Note: the PDK is modified. The flow below ran on IHP SG13G2 with a modified .lib file, in which the cells' delays, pin capacitances and power were randomly rescaled. The results are therefore not those of the original IHP SG13G2. The other PDK files (.lef, .gds, wire RC) are unchanged.

==> config.mk <==
export PLATFORM = ihp-sg13g2
export DESIGN_NAME = addsub_arbiter
export DESIGN_NICKNAME = d
export VERILOG_FILES = /design/src/rtl/addsub_arbiter.sv
export SDC_FILE = /design/constraint.sdc
export NUM_CORES = 1
export LEC_CHECK = 0
export BUFFER_PORTS_ARGS = -buffer_cell sg13g2_buf_2
export CAP_MARGIN = 30
export CORE_ASPECT_RATIO = 1.1
export CORE_MARGIN = 20
export CORE_UTILIZATION = 40
export DETAILED_ROUTE_END_ITERATION = 10
export LIB_FILES = /design/modified/sg13g2_stdcell_typ_1p20V_25C.lib
export PLACE_DENSITY = 0.72
export SLEW_MARGIN = 20
export SYNTH_ARGS = -nofsm -noshare
export SYNTH_HDL_FRONTEND = slang
export SYNTH_HIERARCHICAL = 1
export SYNTH_SLANG_ARGS = --single-unit
==> constraint.sdc <==
create_clock -name CLK -period 2.5 [get_ports CLK]
set_input_delay 0.5 -clock CLK [delete_from_list [all_inputs] [get_ports CLK]]
set_output_delay 0.5 -clock CLK [all_outputs]
set_load 0.05 [all_outputs]
==> src/rtl/addsub_arbiter.sv <==
// Two-requester round-robin front end for a single shared add/subtract unit.
// Operations run IDLE -> EXEC -> RESP; the result is held on RSP_* until the consumer accepts it.

module addsub_unit #(
    parameter int WIDTH = 3
) (
    input  logic [WIDTH:0] i_a,
    input  logic [WIDTH:0] i_b,
    input  logic           i_sub,
    output logic [WIDTH:0] o_r,
    output logic           o_cout,
    output logic           o_ovf
);
    logic [WIDTH:0]   w_bsel;
    logic [WIDTH+1:0] w_sum;

    // Subtract is A + ~B + 1, so the carry-out reads as "no borrow".
    assign w_bsel = i_sub ? ~i_b : i_b;
    assign w_sum  = {1'b0, i_a} + {1'b0, w_bsel} + {{(WIDTH+1){1'b0}}, i_sub};
    assign o_r    = w_sum[WIDTH:0];
    assign o_cout = w_sum[WIDTH+1];
    assign o_ovf  = (i_a[WIDTH] == w_bsel[WIDTH]) && (w_sum[WIDTH] != i_a[WIDTH]);
endmodule

module addsub_arbiter #(
    parameter int WIDTH = 3
) (
    input  logic           CLK,
    input  logic           RST_N,
    input  logic           VALID0,
    output logic           READY0,
    input  logic [WIDTH:0] A0,
    input  logic [WIDTH:0] B0,
    input  logic           SUB0,
    input  logic           VALID1,
    output logic           READY1,
    input  logic [WIDTH:0] A1,
    input  logic [WIDTH:0] B1,
    input  logic           SUB1,
    output logic           RSP_VALID,
    input  logic           RSP_READY,
    output logic           RSP_ID,
    output logic [WIDTH:0] RSP_RESULT,
    output logic           RSP_COUT,
    output logic           RSP_OVF,
    output logic [7:0]     OP_COUNT
);
    typedef enum logic [1:0] {
        IDLE = 2'd0,
        EXEC = 2'd1,
        RESP = 2'd2
    } state_t;

    state_t         r_state;
    state_t         w_next;

    logic           r_last;
    logic [WIDTH:0] r_a;
    logic [WIDTH:0] r_b;
    logic           r_sub;
    logic           r_id;

    logic           r_rsp_valid;
    logic           r_rsp_id;
    logic [WIDTH:0] r_rsp_result;
    logic           r_rsp_cout;
    logic           r_rsp_ovf;
    logic [7:0]     r_op_count;

    logic           w_grant0;
    logic           w_grant1;
    logic           w_hs;
    logic [WIDTH:0] w_r;
    logic           w_cout;
    logic           w_ovf;

    // Grants are gated by reset so nothing looks granted while reset is held.
    assign w_grant0 = RST_N && (r_state == IDLE) && VALID0 && (!VALID1 || r_last);
    assign w_grant1 = RST_N && (r_state == IDLE) && VALID1 && (!VALID0 || !r_last);
    assign w_hs     = w_grant0 || w_grant1;

    assign READY0     = w_grant0;
    assign READY1     = w_grant1;
    assign RSP_VALID  = r_rsp_valid;
    assign RSP_ID     = r_rsp_id;
    assign RSP_RESULT = r_rsp_result;
    assign RSP_COUT   = r_rsp_cout;
    assign RSP_OVF    = r_rsp_ovf;
    assign OP_COUNT   = r_op_count;

    addsub_unit #(.WIDTH(WIDTH)) u_alu (
        .i_a    (r_a),
        .i_b    (r_b),
        .i_sub  (r_sub),
        .o_r    (w_r),
        .o_cout (w_cout),
        .o_ovf  (w_ovf)
    );

    always_comb begin
        w_next = r_state;
        case (r_state)
            IDLE:    if (w_hs) w_next = EXEC;
            EXEC:    w_next = RESP;
            RESP:    if (RSP_READY) w_next = IDLE;
            default: w_next = IDLE;
        endcase
    end

    always_ff @(posedge CLK) begin
        if (!RST_N) begin
            r_state      <= IDLE;
            r_last       <= 1'b1;
            r_a          <= '0;
            r_b          <= '0;
            r_sub        <= 1'b0;
            r_id         <= 1'b0;
            r_rsp_valid  <= 1'b0;
            r_rsp_id     <= 1'b0;
            r_rsp_result <= '0;
            r_rsp_cout   <= 1'b0;
            r_rsp_ovf    <= 1'b0;
            r_op_count   <= 8'd0;
        end else begin
            r_state <= w_next;
            if (w_hs) begin
                r_id  <= w_grant1;
                r_a   <= w_grant1 ? A1   : A0;
                r_b   <= w_grant1 ? B1   : B0;
                r_sub <= w_grant1 ? SUB1 : SUB0;
            end
            if (r_state == EXEC) begin
                r_rsp_valid  <= 1'b1;
                r_rsp_id     <= r_id;
                r_rsp_result <= w_r;
                r_rsp_cout   <= w_cout;
                r_rsp_ovf    <= w_ovf;
                r_last       <= r_id;
            end
            if ((r_state == RESP) && RSP_READY) begin
                r_rsp_valid <= 1'b0;
                r_op_count  <= r_op_count + 8'd1;
            end
        end
    end
endmodule

==> ihp-sg13g2_excerpts/config.mk <==
# Some lines of ihp-sg13g2/config.mk
# The design's config.mk overrides what is set with ?=.
export DONT_USE_CELLS += \
sg13g2_lgcp_1 \
sg13g2_sighold \
sg13g2_slgcp_1 \
sg13g2_dfrbp_2
export MIN_ROUTING_LAYER    ?= Metal2
export MAX_ROUTING_LAYER    ?= Metal5
==> ihp-sg13g2_excerpts/tech.lef <==
# Some lines of ihp-sg13g2/lef/sg13g2_tech.lef
LAYER Metal1
  TYPE ROUTING ;
  DIRECTION HORIZONTAL ;
  PITCH 0.42 ;
  WIDTH 0.16 ;
END Metal1
LAYER Metal2
  TYPE ROUTING ;
  DIRECTION VERTICAL ;
  PITCH 0.48 ;
  WIDTH 0.20 ;
END Metal2
LAYER Metal3
  TYPE ROUTING ;
  DIRECTION HORIZONTAL ;
  PITCH 0.42 ;
  WIDTH 0.20 ;
END Metal3
LAYER Metal4
  TYPE ROUTING ;
  DIRECTION VERTICAL ;
  PITCH 0.48 ;
  WIDTH 0.20 ;
END Metal4
LAYER Metal5
  TYPE ROUTING ;
  DIRECTION HORIZONTAL ;
  PITCH 0.42 ;
  WIDTH 0.20 ;
END Metal5
# Some lines of ihp-sg13g2/lef/sg13g2_stdcell.lef
SITE CoreSite
  CLASS CORE ;
  SIZE 0.48 BY 3.78 ;
END CoreSite
==> ihp-sg13g2_excerpts/setRC.tcl <==
# Some lines of ihp-sg13g2/setRC.tcl
# Resistance in kohm and capacitance in pF, per um of wire. Final timing uses extracted values instead.
set_layer_rc -layer Metal2 -resistance 2.53519E-03 -capacitance 1.69121E-04
set_layer_rc -layer Metal3 -resistance 1.54329E-03 -capacitance 1.82832E-04
set_layer_rc -layer Metal4 -resistance 6.31424E-04 -capacitance 1.66454E-04
set_layer_rc -layer Metal5 -resistance 6.84051E-04 -capacitance 8.57431E-05
set_wire_rc -signal -resistance 2.07259E-03 -capacitance 1.73072E-04
set_wire_rc -clock -resistance 2.48603E-03 -capacitance 1.44812E-04
==> ihp-sg13g2_excerpts/modified/cells.lib <==
/* Modified .lib (not the original IHP SG13G2 values) */
/* An excerpt, not the whole library; the values are the modified ones that the flow read. Cells:
   for some kinds of gate, the type with the most total area after synthesis of run 1. Some cells of
   the worst setup path after synthesis of run 1 are included. Delay tables are given for some arcs
   of that path, cut to the rows and columns near its slews and loads. Of an arc's conditions, only
   those that set its delay on the path are kept. The other tables are samples, cut to their first
   index points. Everything else is left out. */
/* /design/modified/sg13g2_stdcell_typ_1p20V_25C.lib (modified) */
library (sg13g2_stdcell_typ_1p20V_25C) {
  delay_model : table_lookup;
  capacitive_load_unit (1,pf);
  leakage_power_unit : "1pW";
  time_unit : "1ns";
  voltage_unit : "1V";
  input_threshold_pct_fall : 50;
  input_threshold_pct_rise : 50;
  nom_voltage : 1.2;
  output_threshold_pct_fall : 50;
  output_threshold_pct_rise : 50;
  slew_lower_threshold_pct_fall : 20;
  slew_lower_threshold_pct_rise : 20;
  slew_upper_threshold_pct_fall : 80;
  slew_upper_threshold_pct_rise : 80;
  power_lut_template (POWER_7x7ds1) {
    variable_1 : input_transition_time;
    variable_2 : total_output_net_capacitance;
  }
  lu_table_template (TIMING_DELAY_7x7ds1) {
    variable_1 : input_net_transition;
    variable_2 : total_output_net_capacitance;
  }
  power_lut_template (passive_POWER_7x1ds1) {
    variable_1 : input_transition_time;
  }
  cell (sg13g2_a21oi_1) {
    area : 9.072;
    cell_leakage_power : 113.332;
    pin (Y) {
      direction : "output";
      function : "!((A1*A2)+B1)";
    }
    pin (A1) {
      direction : "input";
      capacitance : 0.00382768;
    }
    pin (A2) {
      direction : "input";
      capacitance : 0.00387285;
    }
    pin (B1) {
      direction : "input";
      capacitance : 0.00365543;
    }
  }
  cell (sg13g2_a22oi_1) {
    area : 10.8486;
    pin (Y) {
      direction : "output";
      function : "!((A1*A2)+(B1*B2))";
      timing () {
        related_pin : "B2";
        timing_sense : negative_unate;
        timing_type : combinational;
        when : "(A1 * !A2)";
        cell_rise (TIMING_DELAY_7x7ds1) {
          index_1 ("0.0186, 0.0966, 0.174");
          index_2 ("0.001, 0.0234");
          values ( \
            "0.0796692, 0.295506", \
            "0.125051, 0.353144", \
            "0.153872, 0.408101" \
          );
        }
      }
    }
    pin (A1) {
      direction : "input";
      capacitance : 0.00394158;
    }
    pin (A2) {
      direction : "input";
      capacitance : 0.00393153;
    }
    pin (B1) {
      direction : "input";
      capacitance : 0.00385809;
    }
    pin (B2) {
      direction : "input";
      capacitance : 0.00382955;
    }
  }
  cell (sg13g2_and2_1) {
    area : 9.072;
    cell_leakage_power : 206.415;
    pin (X) {
      direction : "output";
      function : "(A*B)";
      timing () {
        related_pin : "A";
        timing_sense : positive_unate;
        timing_type : combinational;
        cell_rise (TIMING_DELAY_7x7ds1) {
          index_1 ("0.0186, 0.0966, 0.174");
          index_2 ("0.001, 0.0234");
          values ( \
            "0.0636456, 0.129679", \
            "0.0945477, 0.161515", \
            "0.114827, 0.182587" \
          );
        }
      }
    }
    pin (A) {
      direction : "input";
      capacitance : 0.00358501;
    }
    pin (B) {
      direction : "input";
      capacitance : 0.00357593;
    }
  }
  cell (sg13g2_buf_1) {
    area : 7.2576;
    cell_leakage_power : 143.412;
    pin (X) {
      direction : "output";
      function : "A";
    }
    pin (A) {
      direction : "input";
      capacitance : 0.00289714;
    }
  }
  cell (sg13g2_buf_8) {
    area : 23.5872;
    pin (X) {
      direction : "output";
      function : "A";
      timing () {
        related_pin : "A";
        timing_sense : positive_unate;
        timing_type : combinational;
        cell_fall (TIMING_DELAY_7x7ds1) {
          index_1 ("0.0186, 0.0966, 0.174");
          index_2 ("0.001, 0.1872, 0.312");
          values ( \
            "0.0630408, 0.128584, 0.164302", \
            "0.100198, 0.166951, 0.202729", \
            "0.124937, 0.193854, 0.229647" \
          );
        }
      }
    }
    pin (A) {
      direction : "input";
      capacitance : 0.0109642;
    }
  }
  cell (sg13g2_dfrbpq_1) {
    area : 48.9888;
    cell_leakage_power : 398.202;
    pin (Q) {
      direction : "output";
      function : "IQ";
      timing () {
        related_pin : "CLK";
        timing_sense : non_unate;
        timing_type : rising_edge;
        cell_fall (TIMING_DELAY_7x7ds1) {
          index_1 ("0.0186, 0.0966, 0.174");
          index_2 ("0.001, 0.0234, 0.039");
          values ( \
            "0.191313, 0.259306, 0.302226", \
            "0.237949, 0.306098, 0.349188", \
            "0.269299, 0.337413, 0.380456" \
          );
        }
      }
    }
    pin (CLK) {
      direction : "input";
      capacitance : 0.00384986;
      internal_power () {
        rise_power (passive_POWER_7x1ds1) {
          index_1 ("0.0186, 0.0966");
          values ( \
            "0.00950025, 0.00916803" \
          );
        }
      }
    }
    pin (D) {
      direction : "input";
      capacitance : 0.00197327;
    }
    pin (RESET_B) {
      direction : "input";
      capacitance : 0.00707046;
    }
    ff (IQ,IQN) {
      clear : "RESET_B'";
      clocked_on : "CLK";
      next_state : "D";
    }
  }
  cell (sg13g2_inv_1) {
    area : 5.4432;
    cell_leakage_power : 90.7246;
    pin (Y) {
      direction : "output";
      function : "!(A)";
      timing () {
        related_pin : "A";
        timing_sense : negative_unate;
        timing_type : combinational;
        cell_rise (TIMING_DELAY_7x7ds1) {
          index_1 ("0.0186, 0.0966, 0.174");
          index_2 ("0.001, 0.0234");
          values ( \
            "0.0267341, 0.110366", \
            "0.0517834, 0.165593", \
            "0.0642971, 0.209339" \
          );
        }
      }
    }
    pin (A) {
      direction : "input";
      capacitance : 0.00355564;
    }
  }
  cell (sg13g2_mux2_1) {
    area : 18.144;
    cell_leakage_power : 241.412;
    pin (X) {
      direction : "output";
      function : "(!S*A0)+(S*A1)";
      timing () {
        related_pin : "A0";
        timing_sense : positive_unate;
        timing_type : combinational;
        cell_rise (TIMING_DELAY_7x7ds1) {
          index_1 ("0.0186, 0.0966");
          index_2 ("0.001, 0.0234");
          values ( \
            "0.112756, 0.213546", \
            "0.163441, 0.264706" \
          );
        }
      }
    }
    pin (A0) {
      direction : "input";
      capacitance : 0.00372594;
    }
    pin (A1) {
      direction : "input";
      capacitance : 0.00386538;
    }
    pin (S) {
      direction : "input";
      capacitance : 0.00676742;
    }
  }
  cell (sg13g2_nand2_1) {
    area : 7.2576;
    cell_leakage_power : 88.5577;
    pin (Y) {
      direction : "output";
      function : "!(A*B)";
    }
    pin (A) {
      direction : "input";
      capacitance : 0.00352083;
    }
    pin (B) {
      direction : "input";
      capacitance : 0.00363331;
    }
  }
  cell (sg13g2_nand3_1) {
    area : 9.072;
    pin (Y) {
      direction : "output";
      function : "!(A*B*C)";
      timing () {
        related_pin : "A";
        timing_sense : negative_unate;
        timing_type : combinational;
        cell_fall (TIMING_DELAY_7x7ds1) {
          index_1 ("0.0966, 0.174");
          index_2 ("0.001, 0.0234, 0.039");
          values ( \
            "0.118709, 0.371209, 0.531253", \
            "0.146433, 0.431483, 0.594694" \
          );
        }
      }
    }
    pin (A) {
      direction : "input";
      capacitance : 0.00351332;
    }
    pin (B) {
      direction : "input";
      capacitance : 0.00367158;
    }
    pin (C) {
      direction : "input";
      capacitance : 0.00363459;
    }
  }
  cell (sg13g2_nor2_1) {
    area : 7.2576;
    cell_leakage_power : 68.8265;
    pin (Y) {
      direction : "output";
      function : "!(A+B)";
      internal_power () {
        related_pin : "B";
        rise_power (POWER_7x7ds1) {
          index_1 ("0.0186, 0.0966, 0.174");
          index_2 ("0.001, 0.0234, 0.039");
          values ( \
            "0.00199674, 0.00237021, 0.00237245", \
            "0.00192217, 0.00214379, 0.00217554", \
            "0.00205991, 0.00212402, 0.00214104" \
          );
        }
      }
    }
    pin (A) {
      direction : "input";
      capacitance : 0.003588;
    }
    pin (B) {
      direction : "input";
      capacitance : 0.00344449;
    }
  }
  cell (sg13g2_nor2b_2) {
    area : 12.7008;
    pin (Y) {
      direction : "output";
      function : "!(A+!B_N)";
      timing () {
        related_pin : "B_N";
        timing_sense : positive_unate;
        timing_type : combinational;
        cell_fall (TIMING_DELAY_7x7ds1) {
          index_1 ("0.0186, 0.0966");
          index_2 ("0.001, 0.0468");
          values ( \
            "0.100871, 0.186879", \
            "0.15385, 0.241368" \
          );
        }
      }
    }
    pin (A) {
      direction : "input";
      capacitance : 0.00669255;
    }
    pin (B_N) {
      direction : "input";
      capacitance : 0.00316295;
    }
  }
  cell (sg13g2_o21ai_1) {
    area : 9.072;
    cell_leakage_power : 98.7792;
    pin (Y) {
      direction : "output";
      function : "!((A1+A2)*B1)";
      timing () {
        related_pin : "A1";
        timing_sense : negative_unate;
        timing_type : combinational;
        cell_rise (TIMING_DELAY_7x7ds1) {
          index_1 ("0.0186, 0.0966");
          index_2 ("0.001, 0.0234");
          values ( \
            "0.107615, 0.360039", \
            "0.153511, 0.412212" \
          );
        }
      }
    }
    pin (A1) {
      direction : "input";
      capacitance : 0.00333783;
    }
    pin (A2) {
      direction : "input";
      capacitance : 0.00330719;
    }
    pin (B1) {
      direction : "input";
      capacitance : 0.00317753;
    }
  }
  cell (sg13g2_or3_1) {
    area : 12.7008;
    cell_leakage_power : 140.211;
    pin (X) {
      direction : "output";
      function : "(A+B+C)";
      timing () {
        related_pin : "B";
        timing_sense : positive_unate;
        timing_type : combinational;
        cell_fall (TIMING_DELAY_7x7ds1) {
          index_1 ("0.3294, 0.6408");
          index_2 ("0.001, 0.0234");
          values ( \
            "0.317902, 0.439751", \
            "0.384995, 0.517153" \
          );
        }
      }
    }
    pin (A) {
      direction : "input";
      capacitance : 0.00373569;
    }
    pin (B) {
      direction : "input";
      capacitance : 0.00363979;
    }
    pin (C) {
      direction : "input";
      capacitance : 0.00346044;
    }
  }
  cell (sg13g2_tiehi) {
    area : 7.2576;
    cell_leakage_power : 70.26;
    pin (L_HI) {
      direction : "output";
      function : "1";
    }
  }
  cell (sg13g2_xnor2_1) {
    area : 14.5152;
    cell_leakage_power : 173.343;
    pin (Y) {
      direction : "output";
      function : "!(A^B)";
      timing () {
        related_pin : "A";
        timing_sense : non_unate;
        timing_type : combinational;
        cell_rise (TIMING_DELAY_7x7ds1) {
          index_1 ("0.0186, 0.0966, 0.174");
          index_2 ("0.001, 0.0234");
          values ( \
            "0.0658193, 0.225562", \
            "0.0991447, 0.264485", \
            "0.119847, 0.298104" \
          );
        }
      }
      internal_power () {
        related_pin : "B";
        rise_power (POWER_7x7ds1) {
          index_1 ("0.0186, 0.0966");
          index_2 ("0.001, 0.0234, 0.039");
          values ( \
            "0.00755693, 0.00752552, 0.00735407", \
            "0.0072366, 0.00738636, 0.00734997" \
          );
        }
      }
    }
    pin (A) {
      direction : "input";
      capacitance : 0.00635262;
    }
    pin (B) {
      direction : "input";
      capacitance : 0.00574979;
    }
  }
}
# results with the modified .lib
# After elaboration in Yosys (flattened, before gate mapping)
# Index checks and enable logic that the tools add are counted.
# classes
add_sub_neg	3
div	0
shifts	0
mux	7
n_reduce_logical	16
magnitude_cmp	0
bitwise_logic	2
eq_ne	6
multipliers	0
# ops
cell	n
$mux W4	3
$add A8 B1 Y8 const B	1
$logic_and A1 B1 Y1	7
$pmux W2 S3	1
$add A4 B4 Y5	1
$add A5 B1 Y5	1
$mux W2	2
$ne A2 B2 Y1 const B	2
$not A4 Y4	1
$logic_not A1 Y1	3
$logic_or A1 B1 Y1	3
$eq A2 B1 Y1 const B	1
$eq A2 B2 Y1 const B	1
$logic_not A2 Y1	1
$reduce_and A2 Y1	1
$reduce_or A2 Y1	1
$eq A1 B1 Y1	1
$mux W1	1
$ne A1 B1 Y1	1
$not A1 Y1	1
# word_totals
mem_bits_rw	0
out_inout_bits	18
mem_bits_ro	0
in_bits	23
register_bits	29
latchBits	0
memories	0

# Longest topological paths before layout
# Gate-level depths: netlist of run 1.
# logic_depth
word_depth	7
depth_mapped	8
depth_no_buf	7

# By module
# Netlist of run 1, hierarchy kept.
# by_module_without_submodules
module	area_per_inst_um2	instances	cells_each
addsub_arbiter	2440.4	1	145
addsub_unit	918.0	1	88

# Worst setup path after synthesis of run 1
# No wires, ideal clock.
# synth_path
path_type	reg-to-reg
startpoint	register r_sub
endpoint	register r_rsp_ovf, in the netlist RSP_OVF
t_required_ns	2.330
path_buffers	1
t_arrival_ns	1.796
path_slack_ns	0.534
stages_incl_launch_ff	9
path_cell_list	dfrbpq_1 > buf_8 > nor2b_2 > o21ai_1 > nand3_1 > or3_1 > a22oi_1 > nand2_1 > a21oi_1
# synth_between
elab_chain_cells	5
# synth_rtl
item	line_no	source
from (decl)	60	logic r_sub;
from (signal assigned)	130	r_sub <= w_grant1 ? SUB1 : SUB0;
$mux W4	18	assign w_bsel = i_sub ? ~i_b : i_b;
$add A4 B4 Y5	19	assign w_sum = {1'b0, i_a} + {1'b0, w_bsel} + {{(WIDTH+1){1'b0}}, i_sub};
$add A5 B1 Y5	19	
$ne A1 B1 Y1	22	assign o_ovf = (i_a[WIDTH] == w_bsel[WIDTH]) && (w_sum[WIDTH] != i_a[WIDTH]);
$logic_and A1 B1 Y1 (*)	22	
named net w_ovf	75	logic w_ovf;
to (signal assigned)	137	r_rsp_ovf <= w_ovf;
to (decl)	67	logic r_rsp_ovf;
# Mark *: on every way through the listed nets, which the timed path passes. The rest lies on a longest branch.
# A chain may end at the register's enable or synchronous reset.

# Worst setup path after layout of run 1
# layout_path
startpoint	register r_b[0]
endpoint	register r_rsp_cout, in the netlist RSP_COUT
# layout_between
elab_chain_cells	4
# layout_rtl
item	line_no	source
from (decl)	59	logic [WIDTH:0] r_b;
from (signal assigned)	129	r_b <= w_grant1 ? B1 : B0;
$not A4 Y4	18	
$mux W4 (*)	18	
$add A4 B4 Y5 (*)	19	
$add A5 B1 Y5 (*)	19	
named net w_cout	74	logic w_cout;
to (signal assigned)	136	r_rsp_cout <= w_cout;
to (decl)	66	logic r_rsp_cout;
# Marked as above.

# Cells and area after synthesis of run 1, for the excerpt's cell types
# synth_cell_usage
cell	n	area_um2
dfrbpq_1	29	1420.7
nor2_1	37	268.5
xnor2_1	15	217.7
o21ai_1	16	145.2
nand2_1	19	137.9
a21oi_1	15	136.1
inv_1	13	70.8
buf_1	9	65.3
nand3_1	6	54.4
buf_8	2	47.2
and2_1	4	36.3
nor2b_2	2	25.4
or3_1	2	25.4
a22oi_1	2	21.7
mux2_1	1	18.1
tiehi	1	7.3
other types (17)	60	660.4
total	233	3358.4

# Cell delays on the worst setup path before layout of run 1
# No wires, ideal clock.
# synth_path_start
path_type	reg-to-reg
launch_clk_at_ns	0.0000
# synth_arcs
cell	arc	edge_in_out	in_slew_ns	fanout	load_pF	arc_delay_ns
dfrbpq_1	CLK -> Q	rise -> fall	0.0000	2	0.0144	0.2208
buf_8	A -> X	fall -> fall	0.0656	9	0.0313	0.0962
nor2b_2	B_N -> Y	fall -> fall	0.0287	2	0.0069	0.1189
o21ai_1	A1 -> Y	fall -> rise	0.0544	2	0.0070	0.1970
nand3_1	A -> Y	rise -> fall	0.1723	6	0.0234	0.4300
or3_1	B -> X	fall -> fall	0.3852	1	0.0038	0.3451
a22oi_1	B2 -> Y	fall -> rise	0.0668	1	0.0036	0.1333
nand2_1	A -> Y	rise -> fall	0.1335	1	0.0039	0.1280
a21oi_1	A1 -> Y	fall -> rise	0.0938	1	0.0020	0.1265
# synth_path_end
t_arrival_ns	1.7959
t_required_ns	2.3301
path_slack_ns	0.5342

# results with the modified .lib
==> parameters.txt, run 1 <==
Parameter                              Value

Synthesis
  Leading cell types by total area after synthesis    sg13g2_dfrbpq_1 (42%), sg13g2_nor2_1 (8.0%), sg13g2_xnor2_1 (6.5%)
  Synthesized flop and latch total    29
  Area leader, netlist    sg13g2_dfrbpq_1
  Post-synthesis share of cell area spent on xor and xnor gates    between 7 and 8%
  Post-synthesis average cell area    approximately 14 µm²
  Mapped cell area    about 0.0034 mm²
  Portion of netlist area occupied by mux cells    less than 1%
  Basic-gate share of the synthesized area counting and, or, nand and nor cells    30.79%
  Synthesized instance count    around 230
  Distinct cell type count of the synthesized netlist    33
  Largest family of logic cells by synthesized area    simple AND/OR/NAND/NOR gates
  Proportion of synthesized chip area in sequential cells    42.30%
  Post-synthesis compound-gate area fraction    11.94%
  Total number of yosys warnings    4
  Area fraction of the dominant cell type after synthesis    between 40% and 50%

Final layout
  Growth of design area from synthesis to finish    21.61%
  Nets    about 340
  Final cell utilization of the core    51.82%
  Filler Cells Inserted    482
  Ratio of cells with drive above 1 in the final layout    ~17%
  ANT cells    0

Route
  Total wire length    about 6.5 mm
  Average via count per standard cell    5.380
  Via count    ~1700
  Metal4 Wirelength    ~120 µm
  Routed length on Metal2    3.841 mm
  Metal3 WL    about 2.5 mm
  DRC errors left    0
  DRT antenna net count    0
  Detailed-router iteration count before antenna repair    4
  Per-cell routed wire length    around 20 µm
  Starting DRT DRC Count    89

CTS
  Clock insertion delay at the later pin of the skew report    between 200 and 250 ps
  Maximum count of clock buffers along a single path    2
  CTS root buffer    sg13g2_buf_4
  Clock sink total    29
  Clock slew at the register clock pins of the worst setup and hold paths    ~40 ps
  Cts repair resizes    0
  Total of hold buffers inserted after clock tree synthesis    0
  H-tree depth    3
  Clock tree from TritonCTS    done
  Postcts setup bufs    0
  Number of CTS-inserted buffers    9

GRT
  Largest net degree at the start of global routing    9
  Final global-route overflow total    0
  Initial antenna violation count    0
  First-pass GRT wire length    around 10 mm
  Number of global-route vias before repair    1686
  Total Routing Usage GR    5.385%

Critical path
  Depth of the most critical reg-to-reg path    8
  Crit start category    register
  Crit path DAT    2160 ps
  CP Data Required Time    around 2600 ps
  Endpoint of the worst register-to-register path    RSP_COUT
  Start point of the critical path    r_b[0]
  Capture point of the critical path    RSP_COUT
  Largest fanout of any net on the critical path    8
  R2R Path Start    r_b[0]
  Setup crit end kind    register
  Register-to-register path setup slack    approximately 400 ps
  Kind of critical path    register to register

Floorplanning
  Tap cell instance count    0
  Placeable core region    0.007882 mm²
  Die Area    0.01734 mm²
  I/O pin cnt    41
  Die Span Y    between 100 and 150 µm
  Effective utilization at floorplan    around 43%
  Die X    approximately 130 µm
  Rows    24

Power and ir drop
  Worst IR drop on VDD    roughly 1.8 mV
  Power per unit of standard cell area    around 270 mW/mm²
  Static leakage power    just under 0.3 µW

STA
  Slew headroom    between 80% and 90%
  Final-report setup violation count    0
  Setup Total Neg Slack    0 ps
  Max-slew violations    0
  F_max    0.4772 GHz
  Worst Clk Skew    4.541 ps
  Unrepaired setup endpoints after global routing    false
  Pins over their fanout limit    0
  Final worst path period share    a little over four fifths
  Number of hold-slack violations in the final timing report    0
  Slew of the pin with the lowest slew margin    roughly 430 ps
  Final worst path period need    around 2100 ps

Placed design
  # port buffers    40
  Routability-driven placement congestion ratio    between 0.5 and 0.6
  Dpl hpwl    approximately 5.0 mm

Job
  Reported max-cap violation count    0

Run status
  Result of the run    completed

Min path
  Hold Path Class    register to register
synthesized netlist by cell type:
cell / n
sg13g2_a221oi_1: 5
sg13g2_and4_1: 1
sg13g2_buf_4: 2
sg13g2_inv_8: 1
sg13g2_nor2b_2: 2
sg13g2_mux2_1: 1
sg13g2_dfrbpq_1: 29
sg13g2_nor2b_1: 4
sg13g2_tiehi: 1
sg13g2_nand2b_1: 14
sg13g2_a21oi_1: 15
sg13g2_nand2_1: 19
sg13g2_nand2b_2: 1
sg13g2_nor2_1: 37
sg13g2_nor3_1: 15
sg13g2_buf_1: 9
sg13g2_xor2_1: 2
sg13g2_xnor2_1: 15
sg13g2_nand3_1: 6
sg13g2_or3_1: 2
sg13g2_nand4_1: 3
sg13g2_a22oi_1: 2
sg13g2_inv_1: 13
sg13g2_nand3b_1: 1
sg13g2_or4_1: 1
sg13g2_nor4_2: 1
sg13g2_a21o_1: 2
sg13g2_and2_1: 4
sg13g2_buf_8: 2
sg13g2_o21ai_1: 16
sg13g2_nor4_1: 5
sg13g2_or2_1: 1
sg13g2_and3_1: 1
final cells by class:
type | instances | area [µm²] | area share, %
Clock buffer | 9 | 130.6 | 3.199
Clock inverter | 3 | 16.33 | 0.3998
Inverter | 14 | 88.91 | 2.177
Multi-Input combinational cell | 176 | 1700 | 41.63
Sequential cell | 29 | 1421 | 34.78
Tie cell | 29 | 210.5 | 5.153
Timing Repair Buffer | 61 | 517.1 | 12.66
state kept, by name (all words and copies together) (netlist names), 2 cells and up:
name / count
OP_COUNT: 8
RSP_RESULT: 4
r_a: 4
r_b: 4
r_state: 2
through the flow:
stage          hold WS [ps]  cells  setup WS [ps]  total power, µW  area (µm²)
2_1_floorplan         416.1    261          534.2            750.8        3562
3_3_place_gp          413.5    307          331.4            799.0        3921
3_5_place_dp          438.0    307          270.5            802.0        3921
4_1_cts               452.8    319          245.0             1126        4068
5_1_grt               482.1    321          203.8             1174        4084
6_report              441.4    321          404.4             1119        4084
worst max-delay path, stage by stage, from the launching register on:
cell             delay, ps
sg13g2_dfrbpq_1        370
sg13g2_a21o_1          340
sg13g2_nand3_1         190
sg13g2_nand3_1         140
sg13g2_buf_2           130
sg13g2_o21ai_1         130
sg13g2_a221oi_1        300
sg13g2_nand2_1         160
sg13g2_a21oi_1         150
kinds of logic (layout without fill, tap and decap cells):
kind of cell              count (synthesis)  in the layout
other                                     1             29
DFF                                      29             29
AOI/OAI and AO/OA                        40             40
xor gates and xnor gates                 17             17
muxes                                     1              1
buffers and inverters                    27             87
and+or+nand+nor                         118            118
power breakdown:
part / switching, µW / internal (µW)
combinational: 126 / 84.6
sequential: 22.8 / 568
clock: 143 / 175
metal layers:
metal | global-route usage [%] | part of all wire (%) | vias up
Metal5 | 0 | 0 | -
Metal4 | 0 | 1.8 | 0
Metal3 | 7.478 | 39 | 32
Metal2 | 15.07 | 59 | 743
Metal1 | - | - | 952
worst min path at each step:
stage	startpoint	end	slack, ps	cells after the start
after global routing	OP_COUNT[7]	OP_COUNT[7]	480	2
after CTS	r_id	r_id	450	2
after floorplan	r_a[2]	r_a[2]	420	2
after global placement	OP_COUNT[7]	OP_COUNT[7]	410	2
final	OP_COUNT[7]	OP_COUNT[7]	440	2
after detailed placement	r_id	r_id	440	2
cells in the final DEF, fill, tap and decap left out, types with 2 or more instances in the layout:
cell              n
sg13g2_nand4_1    3
sg13g2_nor2_1    37
sg13g2_nand2b_1  14
sg13g2_a21oi_1   15
sg13g2_xnor2_1   15
sg13g2_a22oi_1    2
sg13g2_nor4_1     5
sg13g2_or3_1      2
sg13g2_nor2b_2    2
sg13g2_tiehi     29
sg13g2_xor2_1     2
sg13g2_nand3_1    6
sg13g2_buf_4      9
sg13g2_nand2_1   19
sg13g2_dfrbpq_1  29
sg13g2_a221oi_1   5
sg13g2_inv_1     16
sg13g2_nor2b_1    4
sg13g2_o21ai_1   16
sg13g2_and2_1     4
sg13g2_buf_2     41
sg13g2_nor3_1    15
sg13g2_buf_1     20
sg13g2_a21o_1     2
No activity file was read; power rests on OpenSTA's default activity.
==> run 2: changes to the inputs <==
- PLACE_DENSITY: 0.72 -> 0.75
- clock period: 2.5 -> 1.9 ns (I/O delays scaled with it)
# results with the modified .lib
==> run 2 against run 1 <==
Net effect:
- the flow now finishes with violations (negative setup slack)
- critical path depth rose by 4
- sequential power rose by 31%
- utilization rose by 3.2 points
==> parameters.txt, run 2 (synthesized netlist as in run 1, its figures left out) <==
Parameter                              Value

Run status
  Result of the run    complete, but fails checks
  Violated checks    negative setup slack

Job
  Reported max-cap violation count    0

CTS
  Number of CTS-inserted buffers    9
  Clock tree from TritonCTS    done
  H-tree depth    3
  Clock sink total    29
  Maximum count of clock buffers along a single path    2
  Total of hold buffers inserted after clock tree synthesis    0
  Clock insertion delay at the later pin of the skew report    roughly 230 ps
  Clock slew at the register clock pins of the worst setup and hold paths    40 ps
  CTS root buffer    sg13g2_buf_4

Critical path
  Kind of critical path    register to register
  CP Cell Sequence    buf_1 -> buf_2 -> nand2b_2 -> a22oi_1 -> buf_1 -> buf_1 -> buf_1 -> a21o_1 -> a21oi_2 -> a22oi_1 -> nand2_1 -> a21oi_1
  Crit path DAT    ~2000 ps
  Critical Path Most Common Cell    sg13g2_buf_1
  Largest fanout of any net on the critical path    4
  Start point of the critical path    r_b[0]
  Crit start category    register
  Standard cell with the maximum stage delay on the critical path    sg13g2_dfrbpq_2
  Slowest stage delay, CP    ~250 ps
  Setup crit end kind    register
  R2R Path Start    r_b[0]
  CP Data Required Time    a little under 2000 ps

STA
  Final worst path period share    102.0%
  Worst Clk Skew    between 6 and 7 ps
  Slew headroom    85.62%
  Max-slew violations    0
  Final worst path period need    about 1900 ps
  F_max    a little over 0.5 GHz
  Unrepaired setup endpoints after global routing    true
  Number of hold-slack violations in the final timing report    0
  Minimum setup slack in the final design    -38.46 ps
  Setup Total Neg Slack    -40.44 ps
  Slew of the pin with the lowest slew margin    ~360 ps
  Pins over their fanout limit    0
  Minimum hold slack    between 400 and 500 ps
  Final-report setup violation count    2

Route
  Average via count per standard cell    between 5 and 6
  DRC errors left    0
  Detailed-router iteration count before antenna repair    4
  Per-cell routed wire length    20.12 µm
  Starting DRT DRC Count    109
  DRT antenna net count    0
  Via count    1919
  Total wire length    between 7 and 8 mm

Min path
  Hold Path Class    input port to register
  Hold Path Origin    A1[3]

Power and ir drop
  Power per unit of standard cell area    358.2 mW/mm²
  Worst IR drop on VDD    3.750 mV
  Static leakage power    ~0.27 µW

GRT
  Initial antenna violation count    0
  Final global-route overflow total    0
  Largest net degree at the start of global routing    9
  Total Routing Usage GR    slightly below 6%
  Number of global-route vias before repair    approximately 1900
  First-pass GRT wire length    between 10 and 15 mm

Final layout
  Final cell utilization of the core    a little under three fifths
  Ratio of cells with drive above 1 in the final layout    21.26%
  Max FFs per register    8
  ANT cells    0
  Growth of design area from synthesis to finish    29.23%
  Commonest non-fill, non-tap cell in the layout    sg13g2_buf_2
  Nets    approximately 370
  Area of all placed cells without fillers    about 0.0043 mm²
  Filler Cells Inserted    ~470
  Highest-count cells in the layout ignoring fill and taps    sg13g2_buf_2 (48), sg13g2_buf_1 (40), sg13g2_nor2_1 (37)

Floorplanning
  Effective utilization at floorplan    between 40% and 50%
  I/O pin cnt    41
  Placeable core region    around 0.008 mm²
  Die X    127.4 µm
  Tap cell instance count    0
  Die Span Y    around 140 µm
  Die Area    around 0.017 mm²
  Rows    24

Placed design
  Placement Setup Slack    -20.65 ps
  Post-DP Area    roughly 0.0040 mm²
  # port buffers    40
  Dpl hpwl    roughly 5.3 mm
  Routability-driven placement congestion ratio    0.5048
## run 2: changes by cell type in the layout (fill, tap and decap cells not counted), sizes merged
cell,change
buf,+27
## run 2: metal layers
layer	vias to the layer above	GRT usage [%]	wire length, µm
Metal1	1001	-	-
Metal2	857	15.71	3883
Metal4	2	0.08340	355
Metal3	59	8.457	2749
Metal5	-	0	12
## run 2: per-stage QoR
step | power (µW) | std cells
after floorplan | 989.5 | 261
after global placement | 1067 | 320
after detailed placement | 1073 | 320
after CTS | 1546 | 345
after global routing | 1625 | 348
final | 1555 | 348
## run 2: final cells by class
type	count	area, µm²	share of cell area (%)
clock inverter	3	16.33	0.3763
clock buffer	13	159.7	3.679
inverter	14	90.72	2.090
tie	29	210.5	4.850
multi-input combinational	176	1736	40.01
sequential	29	1430	32.94
timing repair buffer	84	696.7	16.05
## run 2: path summary, 6_finish.rpt
kind	to	slack (ps)	depth (start not counted)
max reg2reg	RSP_OVF	-40	12
min	r_a[3]	420	3
max	RSP_OVF	-40	12
min reg2reg	r_id	450	2
## run 2: what timing repair did
item	in CTS	in global routing
gates resized for setup	3	11
hold endpoints to repair	0	0
cloned	0	0
pin swaps	8	15
setup buffers	9	4
setup endpoints to repair	2	3
## run 2: power by group
| part | switching (µW) | internal (µW) |
|---|---|---|
| combinational | 185 | 136 |
| sequential | 26.8 | 750 |
| clock | 196 | 261 |
## run 2: critical path, delay by kind of cell, from the launching register on
kind,cells,cell delay (ps)
flip-flops,1,250
buffers and inverters,5,420
AND/OR/NAND/NOR,2,240
AO/OA/AOI/OAI,5,850
==> run 3: changes to the inputs <==
- REMOVE_ABC_BUFFERS: unset -> 1
# results with the modified .lib
==> run 3 against run 2 <==
Net effect:
- the flow still finishes with violations (negative setup slack)
- routed wire length fell by 9.6%
- utilization decreased by 1.7 points
- maximum frequency is 1.7% lower
- via count down 8.1%
- count of clock-buffer cells in the layout down 4
- sequential power shrank 0.5%
- clock skew up 3.1 ps
- critical path depth down 4
- largest power group unchanged
==> parameters.txt, run 3 (synthesized netlist as in run 1, its figures left out) <==
Parameter                              Value

Job
  Reported max-cap violation count    0

STA
  Final worst path period share    103.8%
  Number of hold-slack violations in the final timing report    0
  Max-slew violations    0
  F_max    around 0.5 GHz
  Slew headroom    86.05%
  Pins over their fanout limit    0
  Final-report setup violation count    2
  Minimum setup slack in the final design    -71.80 ps
  Unrepaired setup endpoints after global routing    true
  Slew of the pin with the lowest slew margin    about 350 ps
  Worst Clk Skew    about 10 ps
  Minimum hold slack    ~410 ps
  Final worst path period need    approximately 2000 ps

Floorplanning
  Die Span Y    between 100 and 150 µm
  I/O pin cnt    ~40
  Die X    ~130 µm
  Placeable core region    0.007882 mm²
  Rows    24
  Tap cell instance count    0
  Die Area    between 0.015 and 0.02 mm²
  Effective utilization at floorplan    42.61%

CTS
  Clock slew at the register clock pins of the worst setup and hold paths    roughly 50 ps
  CTS root buffer    sg13g2_buf_4
  H-tree depth    3
  Number of CTS-inserted buffers    9
  Maximum count of clock buffers along a single path    2
  Clock tree from TritonCTS    done
  Total of hold buffers inserted after clock tree synthesis    0
  Clock insertion delay at the later pin of the skew report    approximately 240 ps
  Clock sink total    29

Final layout
  Area of all placed cells without fillers    about 0.0042 mm²
  Nets    between 300 and 400
  ANT cells    0
  Final cell utilization of the core    a little over half
  Highest-count cells in the layout ignoring fill and taps    sg13g2_buf_2 (44), sg13g2_nor2_1 (37), sg13g2_tiehi (29)
  Ratio of cells with drive above 1 in the final layout    between 15 and 20%
  Max FFs per register    8
  Commonest non-fill, non-tap cell in the layout    sg13g2_buf_2
  Growth of design area from synthesis to finish    25.34%

Power and ir drop
  Net switching component of the power    approximately 380 µW
  Static leakage power    0.2877 µW
  Switching part of the total power    between 20% and 30%
  Sequential Power Share    51.9%
  Worst IR drop on VDD    4.157 mV
  Part of the power in combinational logic    20.1%
  Power Internal    ~1100 µW
  Clock network fraction of total power    approximately 28%
  Power per unit of standard cell area    353.8 mW/mm²

Placed design
  # port buffers    40
  Routability-driven placement congestion ratio    approximately 0.52
  Dpl hpwl    5.021 mm
  Post-DP Area    between 0.003 and 0.004 mm²

Critical path
  Crit start category    register
  Setup crit end kind    register
  CP Data Required Time    1960 ps
  Kind of critical path    register to register
  Crit path DAT    about 2000 ps
  Largest fanout of any net on the critical path    6

Route
  Starting DRT DRC Count    between 150 and 200
  Total wire length    6.331 mm
  Detailed-router iteration count before antenna repair    4
  DRC errors left    0
  Average via count per standard cell    roughly 5.3
  Via count    about 1800
  DRT antenna net count    0
  Per-cell routed wire length    roughly 19 µm

Run status
  Violated checks    negative setup slack
  Result of the run    complete, but fails checks

GRT
  Largest net degree at the start of global routing    9
  Final global-route overflow total    0
  Total Routing Usage GR    about 5.3%
  Initial antenna violation count    0
  First-pass GRT wire length    between 10 and 15 mm
  Number of global-route vias before repair    between 1500 and 2000

Min path
  Hold Path Class    input port to register
==> run 3: cell types whose count changed in the layout (fill, tap and decap cells not counted), sizes merged <==
cell / before / now
buf: 97 / 81
==> run 3: routing by layer <==
| layer | share of wire [%] | GRT usage (%) | up-vias | wire length, µm |
|---|---|---|---|---|
| Metal2 | 55 | 14.15 | 750 | 3494 |
| Metal1 | - | - | 975 | - |
| Metal3 | 43 | 7.894 | 39 | 2711 |
| Metal4 | 2.0 | 0 | 0 | 126 |
| Metal5 | 0 | 0 | - | 0 |
==> run 3: final timing paths <==
check / from / end / slack, ps / depth (start not counted)
setup / recovery: r_a[1] / RSP_OVF / -70 / 8
hold / removal: A1[0] / r_a[0] / 410 / 3
setup reg to reg: r_a[1] / RSP_OVF / -70 / 8
hold reg to reg: OP_COUNT[7] / OP_COUNT[7] / 430 / 2
==> run 3: final cells by class <==
type | instances | area (µm²)
clock buffer | 9 | 130.6
timing repair buffer | 72 | 626.0
multi-input combinational | 176 | 1711
inverter | 14 | 88.91
tie | 29 | 210.5
fill | 471 | 3672
clock inverter | 3 | 16.33
sequential | 29 | 1426
==> run 3: power groups by stage <==
stage / sequential, µW / clock [µW] / combinational (µW)
floorplan: 812 / 0 / 153
global placement: 780 / 0 / 285
detailed placement: 781 / 0 / 288
CTS: 773 / 428 / 289
global route: 777 / 452 / 328
finish: 773 / 417 / 299
==> run 3: repair_timing <==
| item | 4_1_cts | 5_1_grt |
|---|---|---|
| setup endpoints to repair | 1 | 3 |
| resized for setup | 2 | 6 |
| endpoints found under the hold margin | 0 | 0 |
| pin swaps | 2 | 10 |
| setup buffers | 0 | 5 |
==> run 3: stage by stage <==
| step | instances | total power, µW | worst slack [ps] | TNS (ps) |
|---|---|---|---|---|
| finish | 332 | 1489 | -71.80 | -81.95 |
| global placement | 315 | 1065 | 46.27 | 0 |
| CTS | 327 | 1491 | 18.99 | 0 |
| global route | 332 | 1557 | -183.9 | -366.8 |
| detailed placement | 315 | 1069 | -6.203 | -6.203 |
| floorplan | 248 | 965.2 | -291.6 | -873.0 |
==> run 3: critical path, stage by stage, from the launching register on <==
cell and delay [ps]:
sg13g2_dfrbpq_2 260, sg13g2_nand2b_2 210, sg13g2_a22oi_1 250, sg13g2_nand3_1 250
sg13g2_buf_2 160, sg13g2_or3_1 230, sg13g2_a22oi_1 140, sg13g2_nand2_1 140
sg13g2_a21oi_1 160
